## config.mk

```make
export PLATFORM = asap7
export DESIGN_NAME = multicycle_control_unit_flat
export DESIGN_NICKNAME = d
export VERILOG_FILES = /design/src/rtl/multicycle_control_unit_if.sv /design/src/rtl/multicycle_control_unit.sv /design/src/flat_wrapper.sv
export SDC_FILE = /design/constraint.sdc
export NUM_CORES = 1
export LEC_CHECK = 0
export BUFFER_PORTS_ARGS = -buffer_cell BUFx2_ASAP7_75t_R
export CAP_MARGIN = 5
export CORE_MARGIN = 1
export CORE_UTILIZATION = 25
export CORNER = WC
export DETAILED_ROUTE_END_ITERATION = 12
export SYNTH_ARGS = -nofsm -noshare
export SYNTH_HDL_FRONTEND = slang
export SYNTH_SLANG_ARGS = --single-unit
```

## constraint.sdc

```tcl
# times in ps, capacitances in fF
create_clock -name clk -period 390 [get_ports clk]
set_input_delay 39 -clock clk [delete_from_list [all_inputs] [get_ports clk]]
set_output_delay 39 -clock clk [all_outputs]
set_load 1 [all_outputs]
```

## src/rtl/multicycle_control_unit_if.sv

```systemverilog
// Control bundle between the multicycle control unit and the RV32I datapath.
// The datapath side is the master; the control unit is the slave.
interface multicycle_control_unit_if;
    logic [6:0] op;
    logic [2:0] funct3;
    logic       funct7b5;
    logic       Zero;
    logic       PCWrite;
    logic       AdrSrc;
    logic       MemWrite;
    logic       IRWrite;
    logic [1:0] ResultSrc;
    logic [1:0] ALUSrcA;
    logic [1:0] ALUSrcB;
    logic [2:0] ALUControl;
    logic [1:0] ImmSrc;
    logic       RegWrite;
    logic       illegal_op;
    logic [3:0] state;

    modport master (
        output op, funct3, funct7b5, Zero,
        input  PCWrite, AdrSrc, MemWrite, IRWrite, ResultSrc,
        input  ALUSrcA, ALUSrcB, ALUControl, ImmSrc, RegWrite,
        input  illegal_op, state
    );

    modport slave (
        input  op, funct3, funct7b5, Zero,
        output PCWrite, AdrSrc, MemWrite, IRWrite, ResultSrc,
        output ALUSrcA, ALUSrcB, ALUControl, ImmSrc, RegWrite,
        output illegal_op, state
    );
endinterface

```

## src/rtl/multicycle_control_unit.sv

```systemverilog
// Multicycle RV32I control: Moore main FSM, ALU decoder and immediate decoder.
// Write enables are gated by rst_n so nothing commits while reset is held.
module multicycle_control_unit (
    input  logic                             clk,
    input  logic                             rst_n,
    multicycle_control_unit_if.slave         bus
);
    typedef enum logic [3:0] {
        S_FETCH    = 4'd0,
        S_DECODE   = 4'd1,
        S_MEMADR   = 4'd2,
        S_MEMREAD  = 4'd3,
        S_MEMWB    = 4'd4,
        S_MEMWRITE = 4'd5,
        S_EXECR    = 4'd6,
        S_ALUWB    = 4'd7,
        S_EXECI    = 4'd8,
        S_JAL      = 4'd9,
        S_BEQ      = 4'd10
    } state_t;

    localparam logic [6:0] OP_LW   = 7'b0000011;
    localparam logic [6:0] OP_SW   = 7'b0100011;
    localparam logic [6:0] OP_R    = 7'b0110011;
    localparam logic [6:0] OP_I    = 7'b0010011;
    localparam logic [6:0] OP_JAL  = 7'b1101111;
    localparam logic [6:0] OP_BEQ  = 7'b1100011;

    state_t     r_state;
    state_t     w_next;
    logic       w_legal;
    logic       w_pc_update;
    logic       w_branch;
    logic       w_ir_write;
    logic       w_mem_write;
    logic       w_reg_write;
    logic       w_adr_src;
    logic [1:0] w_alu_op;
    logic [1:0] w_result_src;
    logic [1:0] w_src_a;
    logic [1:0] w_src_b;
    logic [2:0] w_alu_ctrl;
    logic [1:0] w_imm_src;

    always_comb begin
        unique case (bus.op)
            OP_LW, OP_SW, OP_R, OP_I, OP_JAL, OP_BEQ: w_legal = 1'b1;
            default:                                 w_legal = 1'b0;
        endcase
    end

    always_ff @(posedge clk or negedge rst_n) begin
        if (!rst_n) r_state <= S_FETCH;
        else        r_state <= w_next;
    end

    always_comb begin
        w_next = S_FETCH;
        case (r_state)
            S_FETCH:   w_next = S_DECODE;
            S_DECODE: begin
                unique case (bus.op)
                    OP_LW, OP_SW: w_next = S_MEMADR;
                    OP_R:         w_next = S_EXECR;
                    OP_I:         w_next = S_EXECI;
                    OP_JAL:       w_next = S_JAL;
                    OP_BEQ:       w_next = S_BEQ;
                    default:      w_next = S_FETCH;
                endcase
            end
            S_MEMADR:  w_next = (bus.op == OP_SW) ? S_MEMWRITE : S_MEMREAD;
            S_MEMREAD: w_next = S_MEMWB;
            S_EXECR,
            S_EXECI,
            S_JAL:     w_next = S_ALUWB;
            default:   w_next = S_FETCH;
        endcase
    end

    always_comb begin
        w_pc_update  = 1'b0;
        w_branch     = 1'b0;
        w_ir_write   = 1'b0;
        w_mem_write  = 1'b0;
        w_reg_write  = 1'b0;
        w_adr_src    = 1'b0;
        w_alu_op     = 2'b00;
        w_result_src = 2'b00;
        w_src_a      = 2'b00;
        w_src_b      = 2'b00;
        case (r_state)
            S_FETCH: begin
                w_ir_write   = 1'b1;
                w_pc_update  = 1'b1;
                w_src_b      = 2'b10;
                w_result_src = 2'b10;
            end
            S_DECODE: begin
                w_src_a = 2'b01;
                w_src_b = 2'b01;
            end
            S_MEMADR: begin
                w_src_a = 2'b10;
                w_src_b = 2'b01;
            end
            S_MEMREAD:  w_adr_src = 1'b1;
            S_MEMWB: begin
                w_result_src = 2'b01;
                w_reg_write  = 1'b1;
            end
            S_MEMWRITE: begin
                w_adr_src   = 1'b1;
                w_mem_write = 1'b1;
            end
            S_EXECR: begin
                w_src_a  = 2'b10;
                w_alu_op = 2'b10;
            end
            S_ALUWB:    w_reg_write = 1'b1;
            S_EXECI: begin
                w_src_a  = 2'b10;
                w_src_b  = 2'b01;
                w_alu_op = 2'b10;
            end
            S_JAL: begin
                w_src_a     = 2'b01;
                w_src_b     = 2'b10;
                w_pc_update = 1'b1;
            end
            S_BEQ: begin
                w_src_a  = 2'b10;
                w_alu_op = 2'b01;
                w_branch = 1'b1;
            end
            default: ;
        endcase
    end

    // Subtract only for R-type with funct7b5; addi ignores bit 30
    always_comb begin
        w_alu_ctrl = 3'b000;
        case (w_alu_op)
            2'b01: w_alu_ctrl = 3'b001;
            2'b10: begin
                case (bus.funct3)
                    3'b000:  w_alu_ctrl = (bus.op[5] & bus.funct7b5) ? 3'b001 : 3'b000;
                    3'b010:  w_alu_ctrl = 3'b101;
                    3'b110:  w_alu_ctrl = 3'b011;
                    3'b111:  w_alu_ctrl = 3'b010;
                    default: w_alu_ctrl = 3'b000;
                endcase
            end
            default: w_alu_ctrl = 3'b000;
        endcase
    end

    always_comb begin
        unique case (bus.op)
            OP_SW:   w_imm_src = 2'b01;
            OP_BEQ:  w_imm_src = 2'b10;
            OP_JAL:  w_imm_src = 2'b11;
            default: w_imm_src = 2'b00;
        endcase
    end

    assign bus.PCWrite    = rst_n & (w_pc_update | (w_branch & bus.Zero));
    assign bus.IRWrite    = rst_n & w_ir_write;
    assign bus.MemWrite   = rst_n & w_mem_write;
    assign bus.RegWrite   = rst_n & w_reg_write;
    assign bus.AdrSrc     = w_adr_src;
    assign bus.ResultSrc  = w_result_src;
    assign bus.ALUSrcA    = w_src_a;
    assign bus.ALUSrcB    = w_src_b;
    assign bus.ALUControl = w_alu_ctrl;
    assign bus.ImmSrc     = w_imm_src;
    assign bus.illegal_op = (r_state == S_DECODE) & ~w_legal;
    assign bus.state      = r_state;
endmodule

```

## src/flat_wrapper.sv

```systemverilog
// flat-port wrapper written by rule: the top's interface ports become plain ports
module multicycle_control_unit_flat 
  (clk, rst_n, bus_op, bus_funct3, bus_funct7b5, bus_Zero, bus_PCWrite, bus_AdrSrc, bus_MemWrite, bus_IRWrite, bus_ResultSrc, bus_ALUSrcA, bus_ALUSrcB, bus_ALUControl, bus_ImmSrc, bus_RegWrite, bus_illegal_op, bus_state);
  multicycle_control_unit_if bus_i ();
  input  logic clk;
  input  logic rst_n;
  input wire logic [$bits(bus_i.op)-1:0] bus_op;
  input wire logic [$bits(bus_i.funct3)-1:0] bus_funct3;
  input wire logic [$bits(bus_i.funct7b5)-1:0] bus_funct7b5;
  input wire logic [$bits(bus_i.Zero)-1:0] bus_Zero;
  output wire logic [$bits(bus_i.PCWrite)-1:0] bus_PCWrite;
  output wire logic [$bits(bus_i.AdrSrc)-1:0] bus_AdrSrc;
  output wire logic [$bits(bus_i.MemWrite)-1:0] bus_MemWrite;
  output wire logic [$bits(bus_i.IRWrite)-1:0] bus_IRWrite;
  output wire logic [$bits(bus_i.ResultSrc)-1:0] bus_ResultSrc;
  output wire logic [$bits(bus_i.ALUSrcA)-1:0] bus_ALUSrcA;
  output wire logic [$bits(bus_i.ALUSrcB)-1:0] bus_ALUSrcB;
  output wire logic [$bits(bus_i.ALUControl)-1:0] bus_ALUControl;
  output wire logic [$bits(bus_i.ImmSrc)-1:0] bus_ImmSrc;
  output wire logic [$bits(bus_i.RegWrite)-1:0] bus_RegWrite;
  output wire logic [$bits(bus_i.illegal_op)-1:0] bus_illegal_op;
  output wire logic [$bits(bus_i.state)-1:0] bus_state;
  assign bus_i.op = bus_op;
  assign bus_i.funct3 = bus_funct3;
  assign bus_i.funct7b5 = bus_funct7b5;
  assign bus_i.Zero = bus_Zero;
  assign bus_PCWrite = bus_i.PCWrite;
  assign bus_AdrSrc = bus_i.AdrSrc;
  assign bus_MemWrite = bus_i.MemWrite;
  assign bus_IRWrite = bus_i.IRWrite;
  assign bus_ResultSrc = bus_i.ResultSrc;
  assign bus_ALUSrcA = bus_i.ALUSrcA;
  assign bus_ALUSrcB = bus_i.ALUSrcB;
  assign bus_ALUControl = bus_i.ALUControl;
  assign bus_ImmSrc = bus_i.ImmSrc;
  assign bus_RegWrite = bus_i.RegWrite;
  assign bus_illegal_op = bus_i.illegal_op;
  assign bus_state = bus_i.state;
  multicycle_control_unit u_core (.clk(clk), .rst_n(rst_n), .bus(bus_i));
endmodule
```

## asap7_excerpts/config.mk

```make
# Excerpt of asap7/config.mk
# A value set with ?= is a default, which the design's own settings replace.
export DONT_USE_CELLS          = *x1p*_ASAP7* *xp*_ASAP7*
export DONT_USE_CELLS          += SDF* ICG*
export IO_PLACER_H             ?= M4
export IO_PLACER_V             ?= M5
export PLACE_DENSITY ?= 0.60
export MIN_ROUTING_LAYER       ?= M2
export MIN_CLK_ROUTING_LAYER   ?= M4
export MAX_ROUTING_LAYER       ?= M7
```

## asap7_excerpts/tech.lef

```lef
# Excerpt of asap7/lef/asap7_tech_1x_201209.lef
LAYER M1
  TYPE ROUTING ;
  DIRECTION VERTICAL ;
  PITCH 0.036 ;
  WIDTH 0.018 ;
END M1
LAYER M2
  TYPE ROUTING ;
  DIRECTION HORIZONTAL ;
  WIDTH 0.018 ;
  PITCH 0.045 0.036 ;
END M2
LAYER M3
  TYPE ROUTING ;
  DIRECTION VERTICAL ;
  PITCH 0.036 ;
  WIDTH 0.018 ;
END M3
LAYER M4
  TYPE ROUTING ;
  DIRECTION HORIZONTAL ;
  PITCH 0.048 ;
  WIDTH 0.024 ;
END M4
LAYER M5
  TYPE ROUTING ;
  DIRECTION VERTICAL ;
  PITCH 0.048 ;
  WIDTH 0.024 ;
END M5
LAYER M6
  TYPE ROUTING ;
  DIRECTION HORIZONTAL ;
  PITCH 0.064 ;
  WIDTH 0.032 ;
END M6
LAYER M7
  TYPE ROUTING ;
  DIRECTION VERTICAL ;
  PITCH 0.064 ;
  WIDTH 0.032 ;
  TYPE ROUTING ;
  DIRECTION VERTICAL ;
END M7
# Excerpt of asap7/lef/asap7sc7p5t_28_R_1x_220121a.lef
SITE asap7sc7p5t
  CLASS CORE ;
  SIZE 0.054 BY 0.270 ;
END asap7sc7p5t
```

## asap7_excerpts/setRC.tcl

```tcl
# Excerpt of asap7/setRC.tcl
# Resistance in kohm and capacitance in fF, per um of wire. Final timing uses extracted values instead.
set_layer_rc -layer M2 -resistance 4.62311E-02 -capacitance 1.84542E-01
set_layer_rc -layer M3 -resistance 3.63251E-02 -capacitance 1.53955E-01
set_layer_rc -layer M4 -resistance 2.03083E-02 -capacitance 1.89434E-01
set_layer_rc -layer M5 -resistance 1.93005E-02 -capacitance 1.71593E-01
set_layer_rc -layer M6 -resistance 1.18619E-02 -capacitance 1.76146E-01
set_layer_rc -layer M7 -resistance 1.25311E-02 -capacitance 1.47030E-01
set_wire_rc -signal -resistance 3.23151E-02 -capacitance 1.73323E-01
set_wire_rc -clock -resistance 5.13971E-02 -capacitance 1.44549E-01
```

## asap7_excerpts/cells.lib

```liberty
/* Excerpt of the cell library that the flow read, with its values unchanged. Cells: for some kinds
   of gate, the type with the most total area after synthesis (run 1). Some cells of the worst setup
   path after layout (run 1) are included. Some of that path's arcs have their delay table, with
   only the index points near the path's slews and loads. Of an arc's conditions, only those that
   set its delay on the path are kept. Units and nominal conditions, the same in each file, are
   given once. Other cells, attributes and tables are omitted. */
/* asap7/lib/NLDM/asap7sc7p5t_AO_RVT_SS_nldm_211120.lib.gz */
library (asap7sc7p5t_AO_RVT_SS_nldm_211120) {
  delay_model : table_lookup;
  capacitive_load_unit (1,ff);
  leakage_power_unit : "1pW";
  time_unit : "1ps";
  voltage_unit : "1V";
  nom_temperature : 100;
  nom_voltage : 0.63;
  operating_conditions (PVT_0P63V_100C) {
    process : 1;
    temperature : 100;
    voltage : 0.63;
  }
  lu_table_template (delay_template_7x7_x1) {
    variable_1 : input_net_transition;
    variable_2 : total_output_net_capacitance;
  }
  cell (AO21x1_ASAP7_75t_R) {
    area : 0.08748;
    pin (Y) {
      direction : output;
      function : "(A1 * A2) + (B)";
      max_capacitance : 46.08;
      timing () {
        related_pin : "B";
        timing_sense : positive_unate;
        timing_type : combinational;
        when : "(!A1 * A2)";
        cell_fall (delay_template_7x7_x1) {
          index_1 ("10, 20, 40");
          index_2 ("0.72, 1.44, 2.88");
          values ( \
            "32.5565, 37.1781, 45.1118", \
            "34.9007, 39.5338, 47.4676", \
            "39.6074, 44.2429, 52.202" \
          );
        }
      }
    }
    pin (A1) {
      direction : input;
      capacitance : 0.514506;
      rise_capacitance : 0.514506;
      fall_capacitance : 0.50706;
    }
    pin (A2) {
      direction : input;
      capacitance : 0.528252;
      rise_capacitance : 0.528014;
      fall_capacitance : 0.528252;
    }
    pin (B) {
      direction : input;
      capacitance : 0.529141;
      rise_capacitance : 0.525341;
      fall_capacitance : 0.529141;
    }
  }
  cell (AO32x1_ASAP7_75t_R) {
    area : 0.11664;
    pin (Y) {
      direction : output;
      function : "(A1 * A2 * A3) + (B1 * B2)";
      max_capacitance : 46.08;
      timing () {
        related_pin : "A2";
        timing_sense : positive_unate;
        timing_type : combinational;
        when : "(A1 * A3 * B1 * !B2)";
        cell_fall (delay_template_7x7_x1) {
          index_1 ("10, 20, 40");
          index_2 ("0.72, 1.44");
          values ( \
            "43.2386, 48.4851", \
            "45.7238, 50.9727", \
            "50.6026, 55.8392" \
          );
        }
      }
    }
    pin (A1) {
      direction : input;
      capacitance : 0.466978;
      rise_capacitance : 0.464106;
      fall_capacitance : 0.466978;
    }
    pin (A2) {
      direction : input;
      capacitance : 0.382854;
      rise_capacitance : 0.382854;
      fall_capacitance : 0.380172;
    }
    pin (A3) {
      direction : input;
      capacitance : 0.431154;
      rise_capacitance : 0.431154;
      fall_capacitance : 0.427334;
    }
    pin (B1) {
      direction : input;
      capacitance : 0.415392;
      rise_capacitance : 0.415392;
      fall_capacitance : 0.415157;
    }
    pin (B2) {
      direction : input;
      capacitance : 0.373094;
      rise_capacitance : 0.373094;
      fall_capacitance : 0.368904;
    }
  }
}
/* asap7/lib/NLDM/asap7sc7p5t_INVBUF_RVT_SS_nldm_220122.lib.gz */
library (asap7sc7p5t_INVBUF_RVT_SS_nldm_211120) {
  lu_table_template (delay_template_7x7_x1) {
    variable_1 : input_net_transition;
    variable_2 : total_output_net_capacitance;
  }
  cell (BUFx3_ASAP7_75t_R) {
    area : 0.08748;
    pin (Y) {
      direction : output;
      function : "A";
      max_capacitance : 92.16;
      timing () {
        related_pin : "A";
        timing_sense : positive_unate;
        timing_type : combinational;
        cell_fall (delay_template_7x7_x1) {
          index_1 ("5, 10, 20");
          index_2 ("1.44, 2.88");
          values ( \
            "24.8193, 28.1881", \
            "26.432, 29.8185", \
            "30.0864, 33.4763" \
          );
        }
      }
    }
    pin (A) {
      direction : input;
      capacitance : 0.587707;
      rise_capacitance : 0.587656;
      fall_capacitance : 0.587707;
    }
  }
}
/* asap7/lib/NLDM/asap7sc7p5t_OA_RVT_SS_nldm_211120.lib.gz */
library (asap7sc7p5t_OA_RVT_SS_nldm_211120) {
  cell (OA21x2_ASAP7_75t_R) {
    area : 0.10206;
    leakage_power () {
      value : 2495.68;
    }
    pin (Y) {
      direction : output;
      function : "(A1 * B) + (A2 * B)";
      max_capacitance : 92.16;
    }
    pin (A1) {
      direction : input;
      capacitance : 0.513005;
      rise_capacitance : 0.508331;
      fall_capacitance : 0.513005;
    }
    pin (A2) {
      direction : input;
      capacitance : 0.542924;
      rise_capacitance : 0.542924;
      fall_capacitance : 0.542145;
    }
    pin (B) {
      direction : input;
      capacitance : 0.531608;
      rise_capacitance : 0.531608;
      fall_capacitance : 0.525547;
    }
  }
}
/* asap7/lib/NLDM/asap7sc7p5t_SEQ_RVT_SS_nldm_220123.lib */
library (asap7sc7p5t_SEQ_RVT_SS_nldm_220123) {
  lu_table_template (delay_template_7x7) {
    variable_1 : input_net_transition;
    variable_2 : total_output_net_capacitance;
  }
  cell (DFFASRHQNx1_ASAP7_75t_R) {
    area : 0.37908;
    leakage_power () {
      value : 4004.39;
    }
    pin (QN) {
      direction : output;
      function : "IQN";
      max_capacitance : 46.08;
      timing () {
        related_pin : "CLK";
        timing_sense : non_unate;
        timing_type : rising_edge;
        cell_fall (delay_template_7x7) {
          index_1 ("5, 10, 20, 40");
          index_2 ("2.88, 5.76");
          values ( \
            "103.894, 124.444", \
            "105.75, 126.286", \
            "109.433, 129.978", \
            "116.347, 136.878" \
          );
        }
      }
    }
    pin (CLK) {
      direction : input;
      capacitance : 0.433982;
      rise_capacitance : 0.433982;
      fall_capacitance : 0.433396;
    }
    pin (D) {
      direction : input;
      capacitance : 0.527811;
      rise_capacitance : 0.527811;
      fall_capacitance : 0.521693;
    }
    pin (RESETN) {
      direction : input;
      capacitance : 0.704025;
      rise_capacitance : 0.704025;
      fall_capacitance : 0.701066;
    }
    pin (SETN) {
      direction : input;
      capacitance : 1.02641;
      rise_capacitance : 1.02641;
      fall_capacitance : 1.0259;
    }
    ff (IQN,IQNN) {
      clear : "!SETN";
      clocked_on : "CLK";
      next_state : "!D";
      preset : "!RESETN";
    }
  }
}
/* asap7/lib/NLDM/asap7sc7p5t_SIMPLE_RVT_SS_nldm_211120.lib.gz */
library (asap7sc7p5t_SIMPLE_RVT_SS_nldm_211120) {
  lu_table_template (delay_template_7x7_x1) {
    variable_1 : input_net_transition;
    variable_2 : total_output_net_capacitance;
  }
  cell (AND2x2_ASAP7_75t_R) {
    area : 0.08748;
    leakage_power () {
      value : 2258.46;
    }
    pin (Y) {
      direction : output;
      function : "(A * B)";
      max_capacitance : 92.16;
    }
    pin (A) {
      direction : input;
      capacitance : 0.447496;
      rise_capacitance : 0.447496;
      fall_capacitance : 0.437154;
    }
    pin (B) {
      direction : input;
      capacitance : 0.490388;
      rise_capacitance : 0.489888;
      fall_capacitance : 0.490388;
    }
  }
  cell (AND3x4_ASAP7_75t_R) {
    area : 0.20412;
    pin (Y) {
      direction : output;
      function : "(A * B * C)";
      max_capacitance : 184.32;
      timing () {
        related_pin : "B";
        timing_sense : positive_unate;
        timing_type : combinational;
        cell_fall (delay_template_7x7_x1) {
          index_1 ("80, 160, 320");
          index_2 ("2.88, 5.76");
          values ( \
            "64.5966, 70.0184", \
            "84.6469, 90.6493", \
            "112.182, 119.001" \
          );
        }
      }
    }
    pin (A) {
      direction : input;
      capacitance : 0.929651;
      rise_capacitance : 0.929185;
      fall_capacitance : 0.929651;
    }
    pin (B) {
      direction : input;
      capacitance : 0.88764;
      rise_capacitance : 0.88764;
      fall_capacitance : 0.854746;
    }
    pin (C) {
      direction : input;
      capacitance : 0.919501;
      rise_capacitance : 0.919501;
      fall_capacitance : 0.884543;
    }
  }
}
```

# Use of the excerpt's cells after synthesis (run 1)
# synth_cells_by_type
cell,n,area_um2
DFFASRHQNx1,4,1.516
AND2x2,9,0.787
OA21x2,3,0.306
AO21x1,3,0.262
BUFx3,3,0.262
AO32x1,2,0.233
types not in the excerpt (25),50,4.841
total,74,8.209

# Worst setup path after layout (run 1), arc by arc
# Loads are pin plus wire capacitance. Wire resistance can move a delay away from a plain table lookup.
# layout_path_start
kind,register -> output
launch_clk_at_ps,49.7
# layout_path_arcs
cell,arc,edge_in_out,input_wire_delay_ps,input_transition_ps,fanout,load_fF,arc_delay_ps,t_out_ps
DFFASRHQNx1,CLK to QN,rise to fall,0.0,14.6,6,4.91,121.5,171.2
AND3x4,B to Y,fall to fall,0.7,83.2,2,1.46,62.7,234.7
AO21x1,B to Y,fall to fall,0.1,16.6,3,1.74,40.3,275.1
AO32x1,A2 to Y,fall to fall,0.1,25.7,1,0.70,47.0,322.2
BUFx3,A to Y,fall to fall,0.1,18.1,1,1.11,28.6,350.8
# layout_path_end
arrival_ps,350.9
required_ps,351.0
slack_ps,0.1

==> results.yml, run 1 <==
status:
  status: "complete, no violations"
die:
  core-area_um2: 30.6
  ioPinCount: 35
  num_rows: 20
  fp.dieArea_um2: 59.8
  initial_core_util_pct: 26.8
  die_h_um: 7.73
  die_x_um: 7.73
setup_path:
  cp_cell_sequence: "AND3x4, AO21x1, AO32x1, BUFx3"
  crit_start: "u_core.bus.state[1]$_DFF_PN0_"
  r2r_start: "u_core.bus.state[2]$_DFF_PN0_"
  max_stage_delay_ps: 122
  required_ps: 351
  cp-end-kind: "primary output"
  critical_path_class: "flop to primary output"
  slowest_stage: "DFFASRHQNx1"
  critPathMaxFanout: 6
  crit_path_start_kind: "flop"
  crit_arrival_ps: 351
timing:
  min_period_over_period_pct: 100
  whs_ps: 10.1
  skew_ps: 2.28
  hold_viol_final: 0
  slew_headroom_pct: 70.8
  slew_violations: 0
  tightest_slew_ps: 93.6
  rsz0062_at_grt: "true"
  period_needed_ps: 390
  finalSetupViolCount: 0
  max_freq_mhz: 2560
power_and_ir_drop:
  fin_total_pwr_uw: 89.1
  comb_power_share_pct: 75.7
  peakVddDrop_uv: 3370
  swShare_pct: 39.6
  power.leakage_uw: 0.197
  clockPowerShare_pct: 10.7
  cellPowerDensity_mw_per_mm2: 6620
  p_seq_share_pct: 13.6
  internal_power_uw: 53.6
  power_switching_uw: 35.3
global_route:
  grt_pass1_vias: 895
  grtUsageTotal_pct: 4.78
  overflow: 0
  grt_max_degree: 12
  grt_pass1_wl_um: 372
logic_synthesis:
  ys_ff_latch: 4
  yosys-top-cells-area: "DFFASRHQNx1, AND2x2, AND3x1"
  synthCells: 74
  synth_top_area_share_pct: 18.5
  synth_top_area_cell: "DFFASRHQNx1"
  ys_types: 31
  syn_area_um2: 8.21
  ys_seq_area_share_pct: 18.5
  avgSynthCellArea_um2: 0.111
  yosys_warnings: 1
final_layout:
  multi_input_area_um2: 5.80
  diodes: 0
  drive_gt1_share_pct: 65.6
  layout_common_cells: "BUFx2, BUFx3, AND3x1, AND2x2, AND4x1"
  seqCellArea_um2: 1.52
  final_core_util_pct: 44.0
  largest_reg_flops: 4
  finalNonFillerCells: 168
  num-fill-cells: 182
  final_nets: 144
  synthToLayoutAreaGrowth_pct: 63.9
  fin_area_um2: 13.5
  final_common_cell: "BUFx2"
place:
  dp.cells: 150
  gp_congestion: 0.471
  dpl.hpwl_um: 177
  place_area_um2: 11.8
  io_buffers: 34
clock_tree:
  root_buffer: "BUFx2"
  clk_pin_slew_ps: 15
  clock_latency_ps: 50
  numCtsBuffers: 3
  clock-sinks: 4
  cts_tree: "done"
  cts_htree_levels: 1
  clockBufferDepth: 2
detailed_routing:
  vias: 868
  antenna_violating_nets_post_route: 0
  wl_per_cell_um: 1.33
  drtIter0Drc: 23
  drc: 0
  viasPerCell: 5.17
  wirelength_um: 224
  drtPass1Iterations: 2
worst_hold_path:
  min_path_type: "primary input to async pin"
job:
  drv_cap: 0
-- final cells by class --
class | count | area share, %
tap | 40 | 8.67
clock buffer | 3 | 1.63
inverter | 9 | 3.58
timing repair buffer | 53 | 30.4
tie | 4 | 1.30
sequential | 4 | 11.3
multi-input combinational | 55 | 43.1
-- through the flow --
stage	setup slack, ps	setup TNS [ps]
final	0.0901	0
after global routing	-11.3	-57.9
after CTS	-1.26	-2.05
after detailed placement	36.3	0
after global placement	41.4	0
after floorplan	55.6	0
-- Yosys cell counts, drive strengths merged --
library cell  count
AND3             10
AND2              9
INV               9
AND4              7
BUF               5
DFFASRHQN         4
NOR2              4
AO21              3
OA21              3
OR3               3
AO32              2
AOI21             2
NAND2             2
OA211             2
AND5              1
AO221             1
MAJ               1
NAND3             1
OAI21             1
OR2               1
TIEHI             1
XNOR2             1
XOR2              1
-- per-layer routing --
| layer | vias up | GRT usage (%) | wire, um |
|---|---|---|---|
| M5 | 0 | 2.50 | 15 |
| M1 | 365 | - | - |
| M2 | 437 | 9.60 | 78 |
| M3 | 52 | 9.37 | 105 |
| M7 | - | 0 | 0 |
| M6 | 0 | 0 | 0 |
| M4 | 14 | 1.96 | 25 |
-- final timing paths --
kind	cells past startpoint	slack, ps	to
hold / removal	2	10	u_core.bus.state[1]$_DFF_PN0_
max in group asynchronous	2	363	u_core.bus.state[0]$_DFF_PN0_
hold reg to reg	4	154	u_core.bus.state[3]$_DFF_PN0_
setup reg to reg	5	30	u_core.bus.state[2]$_DFF_PN0_
setup / recovery	4	0.09	bus_ALUControl[0]
min in group clk	3	40	u_core.bus.state[3]$_DFF_PN0_
-- critical path, delay by kind of cell, from the launching register on --
kind	cells	cell delay (ps)
AO/OA/AOI/OAI	2	87
flip-flops	1	122
AND/OR/NAND/NOR	1	63
buffers and inverters	1	29
-- repair_timing --
action,4_1_cts,5_1_grt
setup buffers,10,4
setup endpoints to repair,7,6
gates resized for setup,5,7
endpoints found under the hold margin,4,0
pin swaps,5,4
hold buffers,1,0
-- power groups by stage --
stage / registers, uW / logic (uW) / clock network, uW
global route: 12.4 / 71.3 / 10.4
finish: 12.1 / 67.4 / 9.55
CTS: 12.1 / 65.3 / 9.67
floorplan: 12.4 / 44.8 / 0
global placement: 12.6 / 59.9 / 0
detailed placement: 12.7 / 60.2 / 0
-- kinds of logic after synthesis --
family	synth area share [%]
and+or+nand+nor	44.6
DFF	18.5
AOI/OAI and AO/OA	18.7
xor gates and xnor gates	3.91
buffers and inverters	12.3
adders and majority gates	1.60
other	0.533
No activity file was read; power rests on OpenSTA's default activity.
==> run 2, diff against run 1 <==
ABC_AREA = 1   (was not set)
==> run 2 against run 1 <==
  * Flip-flop and latch count did not move
  * Clock skew is 0.27 ps higher
  * Clock power about the same
  * Total power up 22%
  * Maximum frequency rose by 1.3%
==> results.yml, run 2 <==
status:
  status: "complete, no violations"
power_and_ir_drop:
  comb_power_share_pct: 80.9
  clockPowerShare_pct: 8.8
  power_switching_uw: 49.3
  peakVddDrop_uv: 1680
  power.leakage_uw: 0.212
  internal_power_uw: 58.8
  cellPowerDensity_mw_per_mm2: 6930
  swShare_pct: 45.5
  p_seq_share_pct: 10.3
final_layout:
  synthToLayoutAreaGrowth_pct: 54.0
  drive_gt1_share_pct: 56.9
  diodes: 0
  final_common_cell: "BUFx2"
  layout_common_cells: "BUFx2, INVx1, AND3x1"
  finalNonFillerCells: 190
  fin_area_um2: 15.6
  final_nets: 160
  num-fill-cells: 214
  largest_reg_flops: 4
logic_synthesis:
  synth_async_sr_flop_share_pct: 100
  synth_commonest_cells: "INVx1, AND3x1, NOR2x1, NOR2x2"
  syn_area_um2: 10.1
  synth_comb_area_leader: "simple AND/OR/NAND/NOR gates"
  synth.most_common_cell: "INVx1"
  synth_ff_type: "DFFASRHQNx1"
  synth_fa_ha_area_share_pct: 0
  ys_seq_area_share_pct: 14.9
  synth-compound-area-share_pct: 13.4
  yosys-top-cells-area: "DFFASRHQNx1, NOR2x2, NAND3x1"
  synth_top_area_share_pct: 14.9
  synth_top_area_cell: "DFFASRHQNx1"
  synthCells: 88
  yosys_warnings: 1
  ys_ff_latch: 4
  synth-simple-area-share_pct: 58.0
  avgSynthCellArea_um2: 0.115
  yosys.area_share.xor_xnor_pct: 0
  ys_types: 26
timing:
  finalSetupTns_ps: 0
  slew_violations: 0
  period_needed_ps: 385
  skew_ps: 2.55
  min_period_over_period_pct: 98.7
  tightest_slew_ps: 60.9
  fin_ws_ps: 5.24
  whs_ps: 10.6
  slew_headroom_pct: 81.0
  finalSetupViolCount: 0
  max_freq_mhz: 2600
  rsz0062_at_grt: "true"
  hold_viol_final: 0
detailed_routing:
  wl_m4_um: 28
  vias: 868
  wl_m3_um: 112
  wl_per_cell_um: 1.24
  wl_m2_um: 84
  drc: 0
  wirelength_um: 235
  viasPerCell: 4.57
  drtIter0Drc: 10
  drtPass1Iterations: 2
  antenna_violating_nets_post_route: 0
setup_path:
  r2r_start: "u_core.bus.state[3]$_DFF_PN0_"
  critPathMaxFanout: 6
  cp-end-kind: "primary output"
  required_ps: 351
  timing.rr.end: "u_core.bus.state[2]$_DFF_PN0_"
  reg2reg_depth: 8
  endpoint: "bus_PCWrite"
  crit_start: "u_core.bus.state[2]$_DFF_PN0_"
  crit_path_start_kind: "flop"
  r2r_setup_slack_ps: 52
  crit_arrival_ps: 346
  critical_path_class: "flop to primary output"
global_route:
  grtUsageTotal_pct: 4.30
  grt_pass1_vias: 914
  grt_pass1_wl_um: 374
  overflow: 0
  grt_max_degree: 9
worst_hold_path:
  min_path_type: "primary input to async pin"
clock_tree:
  clockBufferDepth: 2
  cts_tree: "done"
  clock_latency_ps: 50
  numCtsBuffers: 3
  cts_htree_levels: 1
  clk_pin_slew_ps: 15
  root_buffer: "BUFx2"
  clock-sinks: 4
die:
  fp.dieArea_um2: 70.1
  num_rows: 23
  die_x_um: 8.37
  die_h_um: 8.37
  initial_core_util_pct: 25.9
  ioPinCount: 35
  core-area_um2: 39.2
place:
  gp_congestion: 0.510
  place_ws_ps: 15.9
  dpl.hpwl_um: 204
  place_area_um2: 14.1
  io_buffers: 34
  dp.cells: 173
job:
  drv_cap: 0
## run 2: cell count changes after synthesis, moves of 3 or more
cell     change
NOR2x2       +6
INVx1        +7
AND4x1       -4
NAND2x1      +4
NAND3x1      +5
NAND2x2      +6
AND2x2       -4
NOR2x1       +4
BUFx3        -3
OAI21x1      +3
## run 2: logic make-up (layout without fill, tap and decap cells)
logic type,after synthesis,in the layout
AOI/OAI and AO/OA,12,12
DFF,4,4
and+or+nand+nor,51,51
other,1,4
buffers and inverters,20,73
## run 2: per-layer routing
metal / vias to the layer above / track usage (%) / part of all wire [%]
M7: - / 0 / 0
M6: 0 / 0 / 0
M5: 0 / 2.16 / 3.8
M4: 12 / 2.24 / 12
M3: 43 / 9.09 / 48
M2: 425 / 7.57 / 36
M1: 388 / - / -
## run 2: layout make-up
| class | count | area, um2 | area share [%] |
|---|---|---|---|
| Clock buffer | 3 | 0.219 | 1.40 |
| Timing Repair Buffer | 52 | 4.08 | 26.1 |
| Tie cell | 4 | 0.175 | 1.12 |
| Multi-Input combinational cell | 63 | 7.25 | 46.4 |
| Inverter | 18 | 1.05 | 6.72 |
| Tap cell | 46 | 1.34 | 8.58 |
| Sequential cell | 4 | 1.52 | 9.70 |
## run 2: power by group through the flow
stage          clock, uW  combinational [uW]  sequential (uW)
5_1_grt             10.3                91.7             11.3
2_1_floorplan          0                56.0             12.4
3_3_place_gp           0                73.2             14.3
4_1_cts             9.69                83.1             11.1
3_5_place_dp           0                73.6             14.4
6_report            9.52                87.6             11.1
## run 2: worst min-delay path by stage
stage / startpoint / to / slack, ps / cells past startpoint
finish: rst_n / u_core.bus.state[0]$_DFF_PN0_ / 11 / 2
global route: rst_n / u_core.bus.state[0]$_DFF_PN0_ / 11 / 2
CTS: rst_n / u_core.bus.state[0]$_DFF_PN0_ / 11 / 2
detailed placement: rst_n / u_core.bus.state[1]$_DFF_PN0_ / 42 / 1
global placement: rst_n / u_core.bus.state[1]$_DFF_PN0_ / 41 / 1
floorplan: rst_n / u_core.bus.state[0]$_DFF_PN0_ / 11 / 0
## run 2: through the flow
stage / util, % / total power [uW]
6_report: 39.8 / 108
5_1_grt: 39.8 / 113
4_1_cts: 38.4 / 104
3_5_place_dp: 36.0 / 88.0
3_3_place_gp: 36.0 / 87.5
2_1_floorplan: - / 68.3
## run 2: timing repair
action                                  in CTS  in global routing
hold endpoints to repair                     4                  0
gates resized for setup                      4                  4
endpoints found under the setup margin       8                  6
setup buffers                                6                  7
pin swaps                                    1                  7
hold buffers                                 1                  0
## run 2: critical path, stage by stage, from the launching register on
cell,delay (ps)
DFFASRHQNx1,89
BUFx6f,42
INVx5,14
NOR2x2,22
AND2x4,37
NOR2x2,18
INVx4,11
OA21x2,34
BUFx3,27
==> run 3, diff against run 2 <==
clock period = 475 ps   (was 390 ps; I/O delays follow)
==> run 3 against run 2 <==
  * Core utilization fell by 3.9 points
  * Critical path depth fell by 3
  * First-iteration DRC count fell by 50%
  * Die area did not move
  * Setup slack improved by 14 ps
  * Count of clock-buffer cells in the layout did not move
  * Clock skew fell by 0.13 ps
  * Global-route usage barely moved
  * Sequential power rose by 29%
  * Clock power fell by 17%
  * Final cell count fell by 8.9%
  * Final area fell by 9.8%
  * Largest power group unchanged
==> results.yml, run 3 (synthesized netlist as in run 2, its figures left out) <==
status:
  status: "complete, no violations"
setup_path:
  critPathTopFamily: "flip-flops"
  r2r_start: "u_core.bus.state[1]$_DFF_PN0_"
  critPathMaxFanout: 5
  crit_arrival_ps: 408
  max_stage_delay_ps: 143
  cp.depth: 5
  timing.rr.end: "u_core.bus.state[0]$_DFF_PN0_"
  crit_start: "u_core.bus.state[1]$_DFF_PN0_"
  endpoint: "bus_ALUSrcB[0]"
  crit_path_start_kind: "flop"
  slowest_stage: "DFFASRHQNx1"
  cp_cell_sequence: "INVx6, NAND2x1, NOR2x1, AO221x2, BUFx2"
  cp-end-kind: "primary output"
  required_ps: 428
  critical_path_class: "flop to primary output"
  cp_num_buf_inv: 2
  r2r_setup_slack_ps: 116
  reg2reg_depth: 6
timing:
  finalSetupTns_ps: 0
  skew_ps: 2.41
  tightest_slew_ps: 148
  finalSetupViolCount: 0
  hold_viol_final: 0
  slew_headroom_pct: 53.8
  min_period_over_period_pct: 95.8
  whs_ps: 18.4
  slew_violations: 0
  period_needed_ps: 455
  rsz0062_at_grt: "false"
  max_freq_mhz: 2200
die:
  initial_core_util_pct: 25.9
  num_rows: 23
  ioPinCount: 35
  die_x_um: 8.37
  die_h_um: 8.37
  fp.dieArea_um2: 70.1
  core-area_um2: 39.2
power_and_ir_drop:
  clockPowerShare_pct: 10.2
  comb_power_share_pct: 71.3
  power.leakage_uw: 0.173
  swShare_pct: 49.1
  p_seq_share_pct: 18.5
  cellPowerDensity_mw_per_mm2: 5490
  power_switching_uw: 38.1
  peakVddDrop_uv: 1340
  internal_power_uw: 39.2
place:
  gp_congestion: 0.514
  io_buffers: 34
  dpl.hpwl_um: 200
final_layout:
  diodes: 0
  largest_reg_flops: 4
  final_nets: 143
  final_common_cell: "BUFx2"
  drive_gt1_share_pct: 51.2
  layout_common_cells: "BUFx2, INVx1, AND3x1"
  synthToLayoutAreaGrowth_pct: 38.9
detailed_routing:
  drtPass1Iterations: 3
  wl_per_cell_um: 1.28
  drc: 0
  antenna_violating_nets_post_route: 0
  viasPerCell: 4.78
  vias: 827
  drtIter0Drc: 5
  wirelength_um: 221
job:
  drv_cap: 0
global_route:
  grtUsageTotal_pct: 4.32
  grt_pass1_wl_um: 371
  overflow: 0
  grt_max_degree: 9
  grt_pass1_vias: 886
clock_tree:
  clock-sinks: 4
  clk_pin_slew_ps: 15
  root_buffer: "BUFx2"
  cts_tree: "done"
  clockBufferDepth: 2
  cts_htree_levels: 1
  numCtsBuffers: 3
  clock_latency_ps: 50
  ctsResizeCount: 0
worst_hold_path:
  min_path_type: "primary input to async pin"
run 3: changes by cell type in the layout (fill, tap and decap cells not counted), sizes merged:
cell / before / now
BUF: 55 / 38
run 3: worst register-to-register path, delay by kind of cell (launching register included):
family	cells	stage delay, ps
buf+inv	1	30
simple gates	5	151
flops	1	143
run 3: worst min-delay path by stage:
stage	start	to	depth (start not counted)
2_1_floorplan	rst_n	u_core.bus.state[0]$_DFF_PN0_	0
5_1_grt	rst_n	u_core.bus.state[1]$_DFF_PN0_	2
6_report	rst_n	u_core.bus.state[1]$_DFF_PN0_	2
3_5_place_dp	rst_n	u_core.bus.state[0]$_DFF_PN0_	1
3_3_place_gp	rst_n	u_core.bus.state[0]$_DFF_PN0_	1
4_1_cts	rst_n	u_core.bus.state[1]$_DFF_PN0_	2
run 3: power groups by stage:
stage               logic (uW)  clock network, uW  registers (uW)
floorplan                 46.0                  0            10.1
global placement          55.8                  0            14.3
detailed placement        56.1                  0            14.5
CTS                       56.4               8.22            14.4
global route              58.7               8.92            14.5
finish                    55.2               7.93            14.3
run 3: per-layer routing:
layer	wire length, um	track usage, %
M4	20	1.39
M5	14	2.99
M7	0	0
M3	96	8.25
M2	90	8.71
M6	0	0
run 3: cell type report:
cell class	instances	area (um2)
Fill cell	214	25.1
Clock buffer	3	0.219
Tap cell	46	1.34
Inverter	18	1.05
Multi-Input combinational cell	63	7.25
Sequential cell	4	1.52
Timing Repair Buffer	35	2.55
Tie cell	4	0.175
run 3: through the flow:
step	utilization, %	cells	setup slack (ps)	power (uW)	cell area (um2)
after floorplan	-	91	130	56.1	10.3
final	35.9	173	19.7	77.4	14.1
after global routing	35.9	173	2.35	82.1	14.1
after global placement	35.2	169	79.7	70.1	13.8
after detailed placement	35.2	169	74.6	70.6	13.8
after CTS	35.9	173	16.1	79.0	14.1
run 3: timing repair:
action / in CTS / in global routing
setup buffers: 0 / 0
endpoints found under the hold margin: 4 / 0
hold buffers: 1 / 0
